$ cat src/rtl/exception_controller.sv
// Sticky exception pending latch with fixed-priority take into kernel mode.
// Latency: request -> pending at edge k, take (mode=1, exc_taken pulse) at edge k+1.
// No backpressure: requests are always absorbed into pending; rfe returns to user mode.
module exception_controller #(
   parameter int NUM_SRC = 4,
   parameter int CAUSE_W = 2,
   parameter int PC_W    = 16
) (
   input  logic               clk,
   input  logic               rst_n,
   input  logic [NUM_SRC-1:0] src_req,
   input  logic [NUM_SRC-1:0] src_mask,
   input  logic               int_enable,
   input  logic [PC_W-1:0]    pc_in,
   input  logic               rfe,
   output logic               mode,
   output logic               exc_taken,
   output logic [CAUSE_W-1:0] cause,
   output logic [PC_W-1:0]    epc,
   output logic [NUM_SRC-1:0] pending
);

   typedef enum logic {USER = 1'b0, KERNEL = 1'b1} state_t;

   state_t             state;
   logic [NUM_SRC-1:0] avail;
   logic [NUM_SRC-1:0] firstHot;
   logic [NUM_SRC-1:0] clrMask;
   logic [CAUSE_W-1:0] selIdx;
   logic               found;
   logic               takeNow;

   // Lowest unmasked pending index wins; firstHot marks it for clearing.
   always_comb begin
      avail    = pending & ~src_mask;
      found    = 1'b0;
      selIdx   = '0;
      firstHot = '0;
      for (int i = 0; i < NUM_SRC; i++) begin
         if (avail[i] && !found) begin
            found       = 1'b1;
            selIdx      = CAUSE_W'(i);
            firstHot[i] = 1'b1;
         end
      end
      takeNow = (state == USER) && int_enable && found;
      clrMask = takeNow ? firstHot : '0;
   end

   always_ff @(posedge clk or negedge rst_n) begin
      if (!rst_n) begin
         state     <= USER;
         exc_taken <= 1'b0;
         cause     <= '0;
         epc       <= '0;
         pending   <= '0;
      end else begin
         // A new request on the clearing edge re-sets the bit.
         pending   <= (pending & ~clrMask) | src_req;
         exc_taken <= takeNow;
         case (state)
            USER: begin
               if (takeNow) begin
                  state <= KERNEL;
                  cause <= selIdx;
                  epc   <= pc_in;
               end
            end
            KERNEL: begin
               if (rfe) state <= USER;
            end
            default: state <= USER;
         endcase
      end
   end

   assign mode = (state == KERNEL);

endmodule

$ cat config.mk
export PLATFORM = asap7
export DESIGN_NAME = exception_controller
export DESIGN_NICKNAME = d
export VERILOG_FILES = /design/src/rtl/exception_controller.sv
export SDC_FILE = /design/constraint.sdc
export NUM_CORES = 1
export LEC_CHECK = 0
export BUFFER_PORTS_ARGS = -buffer_cell BUFx2_ASAP7_75t_R
export CORE_ASPECT_RATIO = 0.9
export CORE_MARGIN = 1
export CORE_UTILIZATION = 40
export CORNER = WC
export DETAILED_ROUTE_END_ITERATION = 6
export GPL_ROUTABILITY_DRIVEN = 0
export PLACE_DENSITY = 0.67
export SLEW_MARGIN = 0
export SYNTH_ARGS = -nofsm -noshare
export SYNTH_HDL_FRONTEND = slang
export SYNTH_SLANG_ARGS = --single-unit
$ cat constraint.sdc
# times in ps, capacitances in fF
create_clock -name clk -period 410 [get_ports clk]
set_input_delay 82 -clock clk [delete_from_list [all_inputs] [get_ports clk]]
set_output_delay 82 -clock clk [all_outputs]
set_load 1 [all_outputs]
==> After elaboration in Yosys (flattened, before gate mapping) <==
Index checks and enable logic that the tools add are counted.
{ "classes": {"addsub": 0, "multipliers": 0, "div": 0, "magnitude_cmp": 0, "eq_ne": 0, "shifts": 0, "n_mux": 14, "bitwise": 6, "reduce_logical": 9} }
{ "op_table": {"columns": ["cell", "count"], "rows": [
  ["1-bit 2-to-1 mux", 10],
  ["4-bit AND", 2],
  ["4-bit NOT", 2],
  ["1-bit logical AND", 5],
  ["2-bit 2-to-1 mux", 2],
  ["4-bit 2-to-1 mux", 1],
  ["4-bit bitwise OR", 1],
  ["1-bit zero test", 3],
  ["1-bit one-hot mux with 2 select lines", 1],
  ["2-bit AND reduction", 1],
  ["1-bit NOT", 1]
]} }
{ "totals": {"ff_bits": 24, "latchBits": 0, "ramBits": 0, "romBits": 0, "inputBits": 28, "output_inout_bits": 24, "elab_cells": 34, "mem_count": 0} }

==> Longest topological paths before layout <==
Gate-level depths: netlist of the first run.
{ "depth": {"word_depth": 17, "ltp_mapped": 6, "depth_no_buf": 4} }

==> Worst setup path after synthesis of the first run <==
Ideal clock, no wire load.
{ "synth_timing": {"kind": "register to register", "startpoint": "reg pending[3]", "endpoint": "reg epc[10]", "setup_time_ps": 34.0, "arrival_ps": 319.3, "setup_slack_ps": 56.6, "stages_incl_launch_ff": 7, "path_buffers": 2, "path_cell_list": "DFFASRHQNx1 > OA22x2 > BUFx6f > AO21x2 > INVx5 > BUFx12f > OA21x2"} }
{ "synth_via": {"elab_chain_len": 5} }
{ "synth_lines": {"columns": ["element", "line_no", "text"], "rows": [
  ["start, declared", "20", "output logic [NUM_SRC-1:0] pending"],
  ["start signal, assigned", "59", "pending <= (pending & ~clrMask) | src_req;"],
  ["4-bit AND", "35", "avail = pending & ~src_mask;"],
  ["1-bit logical AND", "40", "if (avail[i] && !found) begin"],
  ["1-bit 2-to-1 mux", "40", null],
  ["1-bit logical AND", "46", "takeNow = (state == USER) && int_enable && found;"],
  ["via takeNow", "31", "logic takeNow;"],
  ["2-bit AND reduction (no line)", null, null],
  ["end signal, assigned", "66", "epc <= pc_in;"],
  ["end, declared", "19", "output logic [PC_W-1:0] epc,"]
]} }
The timed path passes the listed nets, and every way through them passes these cells.
A chain may end at the register's enable or synchronous reset.

==> Worst setup path in the final report of the first run <==
{ "layout_timing": {"startpoint": "reg pending[3]", "endpoint": "reg epc[11]"} }
{ "layout_via": {"elab_chain_len": 5} }
{ "layout_lines": {"columns": ["element", "line_no"], "rows": [
  ["4-bit AND", "35"],
  ["1-bit logical AND", "40"],
  ["1-bit 2-to-1 mux", "40"],
  ["1-bit logical AND", "46"],
  ["2-bit AND reduction (no line)", null]
]} }
No other way between the ends.

==> results by group, run 1 <==
Run status
  • Run status: completed

STA
  • Final setup fails: 0
  • Tmin final: 364.9 ps
  • Pins over their slew limit: 0
  • Final period utilization: 0.8901
  • Fmax: roughly 2700 MHz
  • Final hold violations: 0
  • Least-Margin Pin Slew: 161.9 ps
  • Rel. slew slack: 0.4941
  • Worst clock skew: roughly 6.4 ps
  • RSZ-0062 raised after global routing: no
  • Setup TNS: 0 ps

Drt
  • 1st-iter DRT viols: 15
  • Drt wl/cell: about 1.6 um
  • M4 routed WL: 42 um
  • Final ANT Viol Nets: 0
  • Vias: 1273
  • Via density: 5.487
  • Post-route DRC: 0
  • Pre-antenna DRT Iters: 2
  • Top sig layer: M5
  • Post-Route WL: 362 um
  • M2 WL: 134 um
  • M3 WL: 161 um

CTS
  • Clk Latency, worst-skew pair: slightly above 70 ps
  • CTS tree: done
  • CTS resizes: 0
  • CTS sink cnt: 24
  • Post-CTS setup buffers: 0
  • Clock buffer depth: 2
  • Clock root buffer master: BUFx2
  • Reg clk slew, reported paths: ~59 ps
  • # H-tree levels: 1
  • Number of buffers created by CTS: 3
  • Hold-fix buffers, CTS: 0

Finish
  • Fraction of layout cells with a size suffix above 1: 0.5215
  • Area Overhead vs Synth: 30.68%
  • Post-layout util: 0.5528
  • Final nets: approximately 220
  • ANT cells: 0

Power and ir drop
  • Maximum vdd drop: 2175 uV
  • LEAKAGE: 209.6 nW
  • PD cells: 5783 nW/um2

Global routing
  • Total GRT Usage: 0.05751
  • Largest net degree at the start of global routing: 25
  • Vias in the first global route: 1253
  • GRT overflow: 0
  • First-pass GRT wire length: 569 um

Synth
  • Avg Inst Size Synth: 0.1685 um2
  • Synth area leader: DFFASRHQNx1
  • Post-Synthesis Cells: between 100 and 150
  • Synth Cell Area: roughly 19 um2
  • Async S/R FF share, synth: 1.000
  • Synth cell types: 24
  • Yosys top cell area share: 0.4822
  • FF+latch count, synth: 24
  • Sequential area share after synthesis: 0.4822
  • Synth top area cells: DFFASRHQNx1 48%, AO211x2 20%, OA21x2 8.7%
  • Top FF cell, synth: DFFASRHQNx1
  • Ys Warns: 1

Setup path
  • CP cell instances: OA22x2 -> AO21x2 -> INVx5 -> OA21x2
  • Crit path largest cell delay: 127 ps
  • CP startpoint kind: flip-flop
  • Crit path kind: reg2reg
  • Family with the most delay on the worst path: compound AO/OA/AOI/OAI gates
  • Crit-path max FO: 18
  • Crit path buffers/inverters: 1
  • CP endpoint kind: flip-flop
  • Register-to-register path setup slack: 45 ps
  • Worst EP required: roughly 460 ps
  • CP arrival: approximately 400 ps
  • Crit-path slowest cell: DFFASRHQNx1

Die
  • Row count: 23
  • Core Region: around 45 um2
  • IO Pins: 52
  • Starting Density: 0.4230
  • Overall die width: a little over 9 um
  • Chip Height: 8.515 um
  • Die area: 78.67 um2

Min path
  • HP Class: in2reg

Place
  • Hpwl dp: 290.4 um
  • IO Port Bufs: just over 50

Flow run
  • # Max-Cap Violations: 0
==> worst paths after layout <==
check | to | startpoint | cells after the start
worst min register to register | cause[1] | cause[1] | 1
worst max-delay path | epc[11] | pending[3] | 4
min in group asynchronous | pending[0] | rst_n | 1
worst min-delay path | mode | rfe | 2
worst max register to register | epc[11] | pending[3] | 4
max in group asynchronous | epc[13] | rst_n | 1
==> cells in the final DEF, fill, tap and decap left out, drive strengths merged <==
master     Yosys  final
OA211          1      1
AO21           3      3
OA21          16     16
AND5           1      1
OA22           2      2
AO211         16     16
NAND2          2      2
AO22           2      2
AND4           1      1
DFFASRHQN     24     24
OAI22          1      1
TIEHI          1     24
BUF            6     57
OAI21          4      4
OR2            2      2
INV           29     29
NOR2           1      1
==> layer usage <==
layer / vias to the layer above / track usage
M7: - / 0
M6: 0 / 0
M5: 0 / 0.02524
M4: 27 / 0.03037
M3: 82 / 0.1097
M2: 668 / 0.1177
M1: 496 / -
==> final cells by class <==
cell class	count	area, um2
Multi-Input combinational cell	52	7.640
Timing Repair Buffer	54	3.980
Tie cell	24	1.050
Tap cell	46	1.341
Inverter	29	1.327
Sequential cell	24	9.098
Clock buffer	3	0.2187
Fill cell	252	19.95
==> metrics by stage <==
step | std cells | area (um2) | total power, mW | setup slack, ps | hold WS [ps]
2_1_floorplan | 135 | 19.87 | 0.1045 | 56.64 | 53.75
3_3_place_gp | 229 | 24.44 | 0.1229 | 63.57 | 83.92
3_5_place_dp | 229 | 24.44 | 0.1236 | 54.16 | 84.75
4_1_cts | 232 | 24.65 | 0.1438 | 47.51 | 10.56
5_1_grt | 232 | 24.65 | 0.1478 | 36.61 | 7.835
6_report | 232 | 24.65 | 0.1426 | 45.06 | 10.24
==> power breakdown <==
part	internal (mW)	total, mW	switching (mW)
clock network	0.00596	0.0213	0.0153
logic	0.0275	0.0528	0.0251
registers	0.0640	0.0685	0.00446
==> registers in the layout (all words and copies together), names as in the netlist <==
signal,flops
pending,4
cause,2
mode,1
exc_taken,1
epc,16
==> cells in the mapped netlist, types with 2 or more instances <==
| library cell | count |
|---|---|
| BUFx2 | 2 |
| DFFASRHQNx1 | 24 |
| OA22x2 | 2 |
| AO22x1 | 2 |
| AO21x1 | 2 |
| AO211x2 | 16 |
| OR2x2 | 2 |
| OA21x2 | 16 |
| OAI21x1 | 4 |
| INVx1 | 28 |
==> cell families after synthesis <==
family / Yosys count / share of synthesized area
AOI/OAI and AO/OA: 45 / 0.3671
buffers and inverters: 35 / 0.1105
DFF: 24 / 0.4822
other: 1 / 0.002318
and+or+nand+nor: 7 / 0.03787
(Power assumes the default switching activity.)
==> run 2, diff against run 1 <==
--- a/config.mk
+++ b/config.mk
@@ -6,13 +6,15 @@
 export NUM_CORES = 1
 export LEC_CHECK = 0
 export BUFFER_PORTS_ARGS = -buffer_cell BUFx2_ASAP7_75t_R
+export CELL_PAD_IN_SITES_DETAIL_PLACEMENT = 0
+export CELL_PAD_IN_SITES_GLOBAL_PLACEMENT = 1
 export CORE_ASPECT_RATIO = 0.9
-export CORE_MARGIN = 1
+export CORE_MARGIN = 0.75
 export CORE_UTILIZATION = 40
 export CORNER = WC
 export DETAILED_ROUTE_END_ITERATION = 6
 export GPL_ROUTABILITY_DRIVEN = 0
-export PLACE_DENSITY = 0.67
+export PLACE_DENSITY_LB_ADDON = 0.1
 export SLEW_MARGIN = 0
 export SYNTH_ARGS = -nofsm -noshare
 export SYNTH_HDL_FRONTEND = slang
==> run 2 against run 1 <==
Against the previous run: cell area grew 0.59%; fmax fell by 0.76%; clock power increased by 11%; non-clock buffer count up 1; utilization is 0.33 points higher; critical path depth down 1; critical path type is now reg2out; critical endpoint is now mode.
==> results by group, run 2 (synthesized netlist as in run 1, its figures left out) <==
Run status
  • Run status: completed

CTS
  • Number of buffers created by CTS: 3 (unchanged)
  • Hold-fix buffers, CTS: 0 (unchanged)
  • CTS sink cnt: 24 (unchanged)
  • CTS tree: done
  • Reg clk slew, reported paths: 65 ps (+6 ps)
  • Clock buffer depth: 2 (unchanged)
  • Clk Latency, worst-skew pair: 73 ps (+3 ps)
  • # H-tree levels: 1 (unchanged)
  • Clock root buffer master: BUFx2
  • CTS resizes: 0 (unchanged)
  • Post-CTS setup buffers: 0 (unchanged)

Finish
  • ANT cells: 0 (unchanged)
  • Commonest non-fill, non-tap cell in the layout: BUFx2
  • Post-layout util: 0.5561 (+0.003269)
  • Max reg flops: 16 (unchanged)
  • Top reg by flops: epc
  • Fraction of layout cells with a size suffix above 1: 0.5266 (+0.005090)
  • Final nets: 217 (+0.46%)
  • Area Overhead vs Synth: 31.45%
  • Top Registers: epc: 16 flops, pending: 4 flops, cause: 2 flops
  • Most frequent cells in the layout: 55 x BUFx2, 28 x INVx1, 24 x DFFASRHQNx1, 24 x TIEHIx1
  • # fillers: 264 (+4.8%)

Drt
  • Pre-antenna DRT Iters: 2 (unchanged)
  • Final ANT Viol Nets: 0 (unchanged)
  • M3 WL: 160 um (-0.62%)
  • Post-Route WL: 357 um (-1.4%)
  • Post-route DRC: 0 (unchanged)
  • M2 WL: 141 um (+5.2%)
  • M4 routed WL: 31 um (-26%)
  • 1st-iter DRT viols: 1 (-14)
  • Vias: 1281 (+0.63%)
  • Via density: 5.474 (-0.23%)
  • Drt wl/cell: 1.526 um (-2.2%)

Die
  • Core Region: 44.60 um2 (unchanged)
  • Die area: 70.04 um2 (-11%)
  • Chip Height: 8.015 um (-5.9%)
  • Row count: 23 (unchanged)
  • Overall die width: 8.739 um (-5.4%)
  • Starting Density: 0.4230 (unchanged)
  • IO Pins: 52 (unchanged)

STA
  • Rel. slew slack: 0.4871 (-0.007036)
  • Setup TNS: 0 ps (unchanged)
  • Tmin final: 367.7 ps (+2.791 ps)
  • Fmax: 2719 MHz (-0.76%)
  • Final setup fails: 0 (unchanged)
  • Pins over their slew limit: 0 (unchanged)
  • RSZ-0062 raised after global routing: no
  • Final hold violations: 0 (unchanged)
  • Final period utilization: 0.8969 (+0.006806)
  • Least-Margin Pin Slew: 164.1 ps (+2.252 ps)
  • Worst clock skew: 7.469 ps (+1.071 ps)

Setup path
  • Crit-path slowest cell: DFFASRHQNx1
  • Number of cells on the critical path: 3 (-1)
  • Crit-path max FO: 5 (-13)
  • Crit path buffers/inverters: 3 (+2)
  • CP arrival: 286 ps (-126 ps)
  • Crit path kind: reg2out
  • Register-to-register path setup slack: 57 ps (+12 ps)
  • R2r endpoint: epc[12]
  • Worst setup endpoint: mode
  • Most used cell, CP: BUFx2
  • Reg2reg start: pending[1]
  • Family with the most delay on the worst path: flip-flops
  • CP startpoint kind: flip-flop
  • CP endpoint kind: primary output
  • Worst setup path start: mode
  • Reg2reg path depth: 4 (unchanged)
  • Crit path largest cell delay: 118 ps (-9 ps)
  • CP cell instances: BUFx2 -> INVx1 -> BUFx2
  • Worst EP required: 328 ps (-129 ps)

Power and ir drop
  • LEAKAGE: 211.6 nW (+0.94%)
  • PD cells: 5855 nW/um2 (+1.2%)
  • Maximum vdd drop: 1831 uV (-16%)

Global routing
  • Largest net degree at the start of global routing: 25 (unchanged)
  • Vias in the first global route: 1314 (+4.9%)
  • GRT overflow: 0 (unchanged)
  • Total GRT Usage: 0.06681 (+0.009296)
  • First-pass GRT wire length: 599 um (+5.3%)

Min path
  • HP Class: in2reg

Place
  • IO Port Bufs: 51 (unchanged)
  • Hpwl dp: 287.6 um (-0.96%)

Flow run
  • # Max-Cap Violations: 0 (unchanged)
-- run 2: cell type report --
cell class	count	area (um2)	area share
tap	46	1.341	0.05409
sequential	24	9.098	0.3668
tie	24	1.050	0.04233
inverter	29	1.327	0.05350
multi-input combinational	52	7.640	0.3081
clock buffer	3	0.2187	0.008818
clock inverter	1	0.07290	0.002939
timing repair buffer	55	4.053	0.1634
-- run 2: worst min path at each step --
stage | from | endpoint | slack (ps) | cells past startpoint
after detailed placement | cause[1] | cause[1] | 84 | 1
final | rfe | mode | 7 | 2
after floorplan | rst_n | cause[0] | 54 | 0
after CTS | rfe | mode | 7 | 2
after global placement | cause[1] | cause[1] | 84 | 1
after global routing | rfe | mode | 2 | 2
-- run 2: per-stage QoR --
stage / cells / setup slack (ps) / hold WS (ps) / instance area (um2) / total power [mW]
floorplan: 135 / 56.64 / 53.75 / 19.87 / 0.1045
global placement: 230 / 69.51 / 83.84 / 24.51 / 0.1234
detailed placement: 230 / 63.70 / 83.63 / 24.51 / 0.1240
CTS: 234 / 41.19 / 6.808 / 24.80 / 0.1465
global route: 234 / 29.43 / 2.308 / 24.80 / 0.1520
finish: 234 / 42.27 / 6.592 / 24.80 / 0.1452
-- run 2: metal layers --
layer,share of wire,global-route usage
M2,0.39,0.1445
M3,0.45,0.1270
M4,0.087,0.02569
M5,0.064,0.03208
M6,0,0
M7,0,0
-- run 2: power by group --
group          switching, mW  leakage, nW  internal, mW
sequential           0.00377         63.6        0.0640
clock                 0.0168         3.89       0.00684
combinational         0.0258          144        0.0278
total                 0.0464          212        0.0986
==> run 3, diff against run 2 <==
--- a/config.mk
+++ b/config.mk
@@ -14,6 +14,7 @@
 export CORNER = WC
 export DETAILED_ROUTE_END_ITERATION = 6
 export GPL_ROUTABILITY_DRIVEN = 0
+export GPL_TIMING_DRIVEN = 0
 export PLACE_DENSITY_LB_ADDON = 0.1
 export SLEW_MARGIN = 0
 export SYNTH_ARGS = -nofsm -noshare
==> run 3 against run 2 <==
Against the previous run: hold slack improved by 14 ps; routed wire length up 2.5%; largest cell class unchanged; non-clock buffer count rose by 3; global-route usage is essentially flat; clock skew is 0.10 ps higher; clock-buffer cell count did not move; sequential share of layout area down 0.72 points; critical path type is now reg2reg; cell count up 1.3%; critical path depth is 1 higher; first-iteration DRC count rose to 7.0 times the previous value.
==> results by group, run 3 (synthesized netlist as in run 1, its figures left out) <==
Drt
  • Vias: 1328 (+3.7%)
  • Pre-antenna DRT Iters: 2 (unchanged)
  • 1st-iter DRT viols: 7 (+6)
  • Post-Route WL: 366 um (+2.5%)
  • Final ANT Viol Nets: 0 (unchanged)
  • Via density: 5.603 (+2.4%)
  • Drt wl/cell: 1.544 um (+1.2%)
  • Post-route DRC: 0 (unchanged)

Finish
  • Commonest non-fill, non-tap cell in the layout: BUFx2
  • Final nets: 220 (+1.4%)
  • Top reg by flops: epc
  • Area Overhead vs Synth: 34.08%
  • Final Non-Filler Cells: 237 (+1.3%)
  • ANT cells: 0 (unchanged)
  • Most frequent cells in the layout: 57 x BUFx2, 28 x INVx1, 24 x DFFASRHQNx1, 24 x TIEHIx1
  • Fraction of layout cells with a size suffix above 1: 0.5340 (+0.007436)
  • # fillers: 271 (+2.7%)
  • Post-layout util: 0.5672 (+0.01111)
  • Top Registers: epc: 16 flops, pending: 4 flops, cause: 2 flops
  • Max reg flops: 16 (unchanged)

Power and ir drop
  • PD cells: 5794 nW/um2 (-1.0%)
  • LEAKAGE: 224.7 nW (+6.2%)
  • Maximum vdd drop: 2002 uV (+9.3%)
  • Post-route total power: 146.6 uW (+0.94%)

STA
  • Final period utilization: 0.9545 (+0.05764)
  • Least-Margin Pin Slew: 166.6 ps (+2.420 ps)
  • Final hold violations: 0 (unchanged)
  • Pins over their slew limit: 0 (unchanged)
  • Final setup fails: 0 (unchanged)
  • RSZ-0062 raised after global routing: no
  • Min Hold Slack: 20.23 ps (+13.64 ps)
  • Fmax: 2555 MHz (-6.0%)
  • Tmin final: 391.4 ps (+23.63 ps)
  • Worst clock skew: 7.571 ps (+0.1023 ps)
  • Setup TNS: 0 ps (unchanged)
  • Rel. slew slack: 0.4795 (-0.007561)

Global routing
  • Vias in the first global route: 1355 (+3.1%)
  • GRT overflow: 0 (unchanged)
  • Total GRT Usage: 0.06708 (+0.0002739)
  • Largest net degree at the start of global routing: 25 (unchanged)
  • First-pass GRT wire length: 604 um (+0.83%)

Setup path
  • CP startpoint kind: flip-flop
  • CP arrival: 440 ps (+154 ps)
  • Worst setup path start: mode
  • Crit path kind: reg2reg
  • Crit-path max FO: 10 (+5)
  • Worst EP required: 458 ps (+130 ps)
  • Reg2reg start: mode
  • CP endpoint kind: flip-flop

Place
  • Cells after DPL: 232 (+0.87%)
  • IO Port Bufs: 51 (unchanged)
  • Hpwl dp: 282.4 um (-1.8%)

CTS
  • CTS tree: done
  • Clk Latency, worst-skew pair: 73 ps (about the same)
  • Number of buffers created by CTS: 3 (unchanged)
  • Reg clk slew, reported paths: 64 ps (about the same)
  • Post-CTS setup buffers: 0 (unchanged)
  • # H-tree levels: 1 (unchanged)
  • CTS sink cnt: 24 (unchanged)
  • Clock root buffer master: BUFx2
  • CTS resizes: 0 (unchanged)
  • Clock buffer depth: 2 (unchanged)

Min path
  • Worst Min Path Start: src_req[3]
  • HP Class: in2reg

Die
  • Core Region: 44.60 um2 (unchanged)
  • Starting Density: 0.4230 (unchanged)
  • Die area: 70.04 um2 (unchanged)
  • Overall die width: 8.739 um (unchanged)
  • IO Pins: 52 (unchanged)
  • Row count: 23 (unchanged)
  • Chip Height: 8.015 um (unchanged)

Run status
  • Run status: completed

Flow run
  • # Max-Cap Violations: 0 (unchanged)
-- run 3: critical path: stages (launching register included) --
cell and delay [ps]:
DFFASRHQNx1 141, NAND2x2 65, BUFx2 74, AO211x2 51, OA21x2 32
-- run 3: power breakdown --
group / total (mW) / internal (mW) / switching (mW)
Sequential: 0.0684 / 0.0640 / 0.00438
Combinational: 0.0551 / 0.0292 / 0.0257
Clock: 0.0231 / 0.00682 / 0.0163
-- run 3: final cells by class --
class                           instances  area [um2]  share of cell area
Tap cell                               46       1.341             0.05303
Inverter                               29       1.327             0.05245
Tie cell                               24       1.050             0.04150
Sequential cell                        24       9.098              0.3597
Multi-Input combinational cell         52       7.640              0.3020
Clock inverter                          1     0.07290            0.002882
Timing Repair Buffer                   52       3.791              0.1499
Buffer                                  6      0.7582             0.02997
Clock buffer                            3      0.2187            0.008646
-- run 3: layer usage --
layer,share of wire,routed length [um],vias to the layer above,track usage
M4,0.093,34,31,0.02744
M7,0,0,-,0
M5,0.071,26,0,0.03571
M2,0.37,134,693,0.1387
M6,0,0,0,0
M1,-,-,505,-
M3,0.46,170,99,0.1287
-- run 3: final timing paths --
kind                               to  slack [ps]  cells after the start
min in group asynchronous  pending[0]          24                      1
max reg2reg                   epc[10]          19                      4
max                           epc[10]          19                      4
min                        pending[3]          20                      3
min reg2reg                  cause[1]          81                      1
max in group asynchronous      epc[4]         342                      1
-- run 3: per-stage QoR --
stage                     cell area [um2]  setup slack, ps
after CTS                           25.22            18.83
after floorplan                     19.87            56.64
after global routing                25.30            6.894
final                               25.30            18.64
after global placement              24.93            32.80
after detailed placement            24.93            28.10
-- run 3: timing repair --
action | 4_1_cts | 5_1_grt
hold buffers | 0 | 1
endpoints found under the hold margin | 0 | 1
setup endpoints to repair | 0 | 0
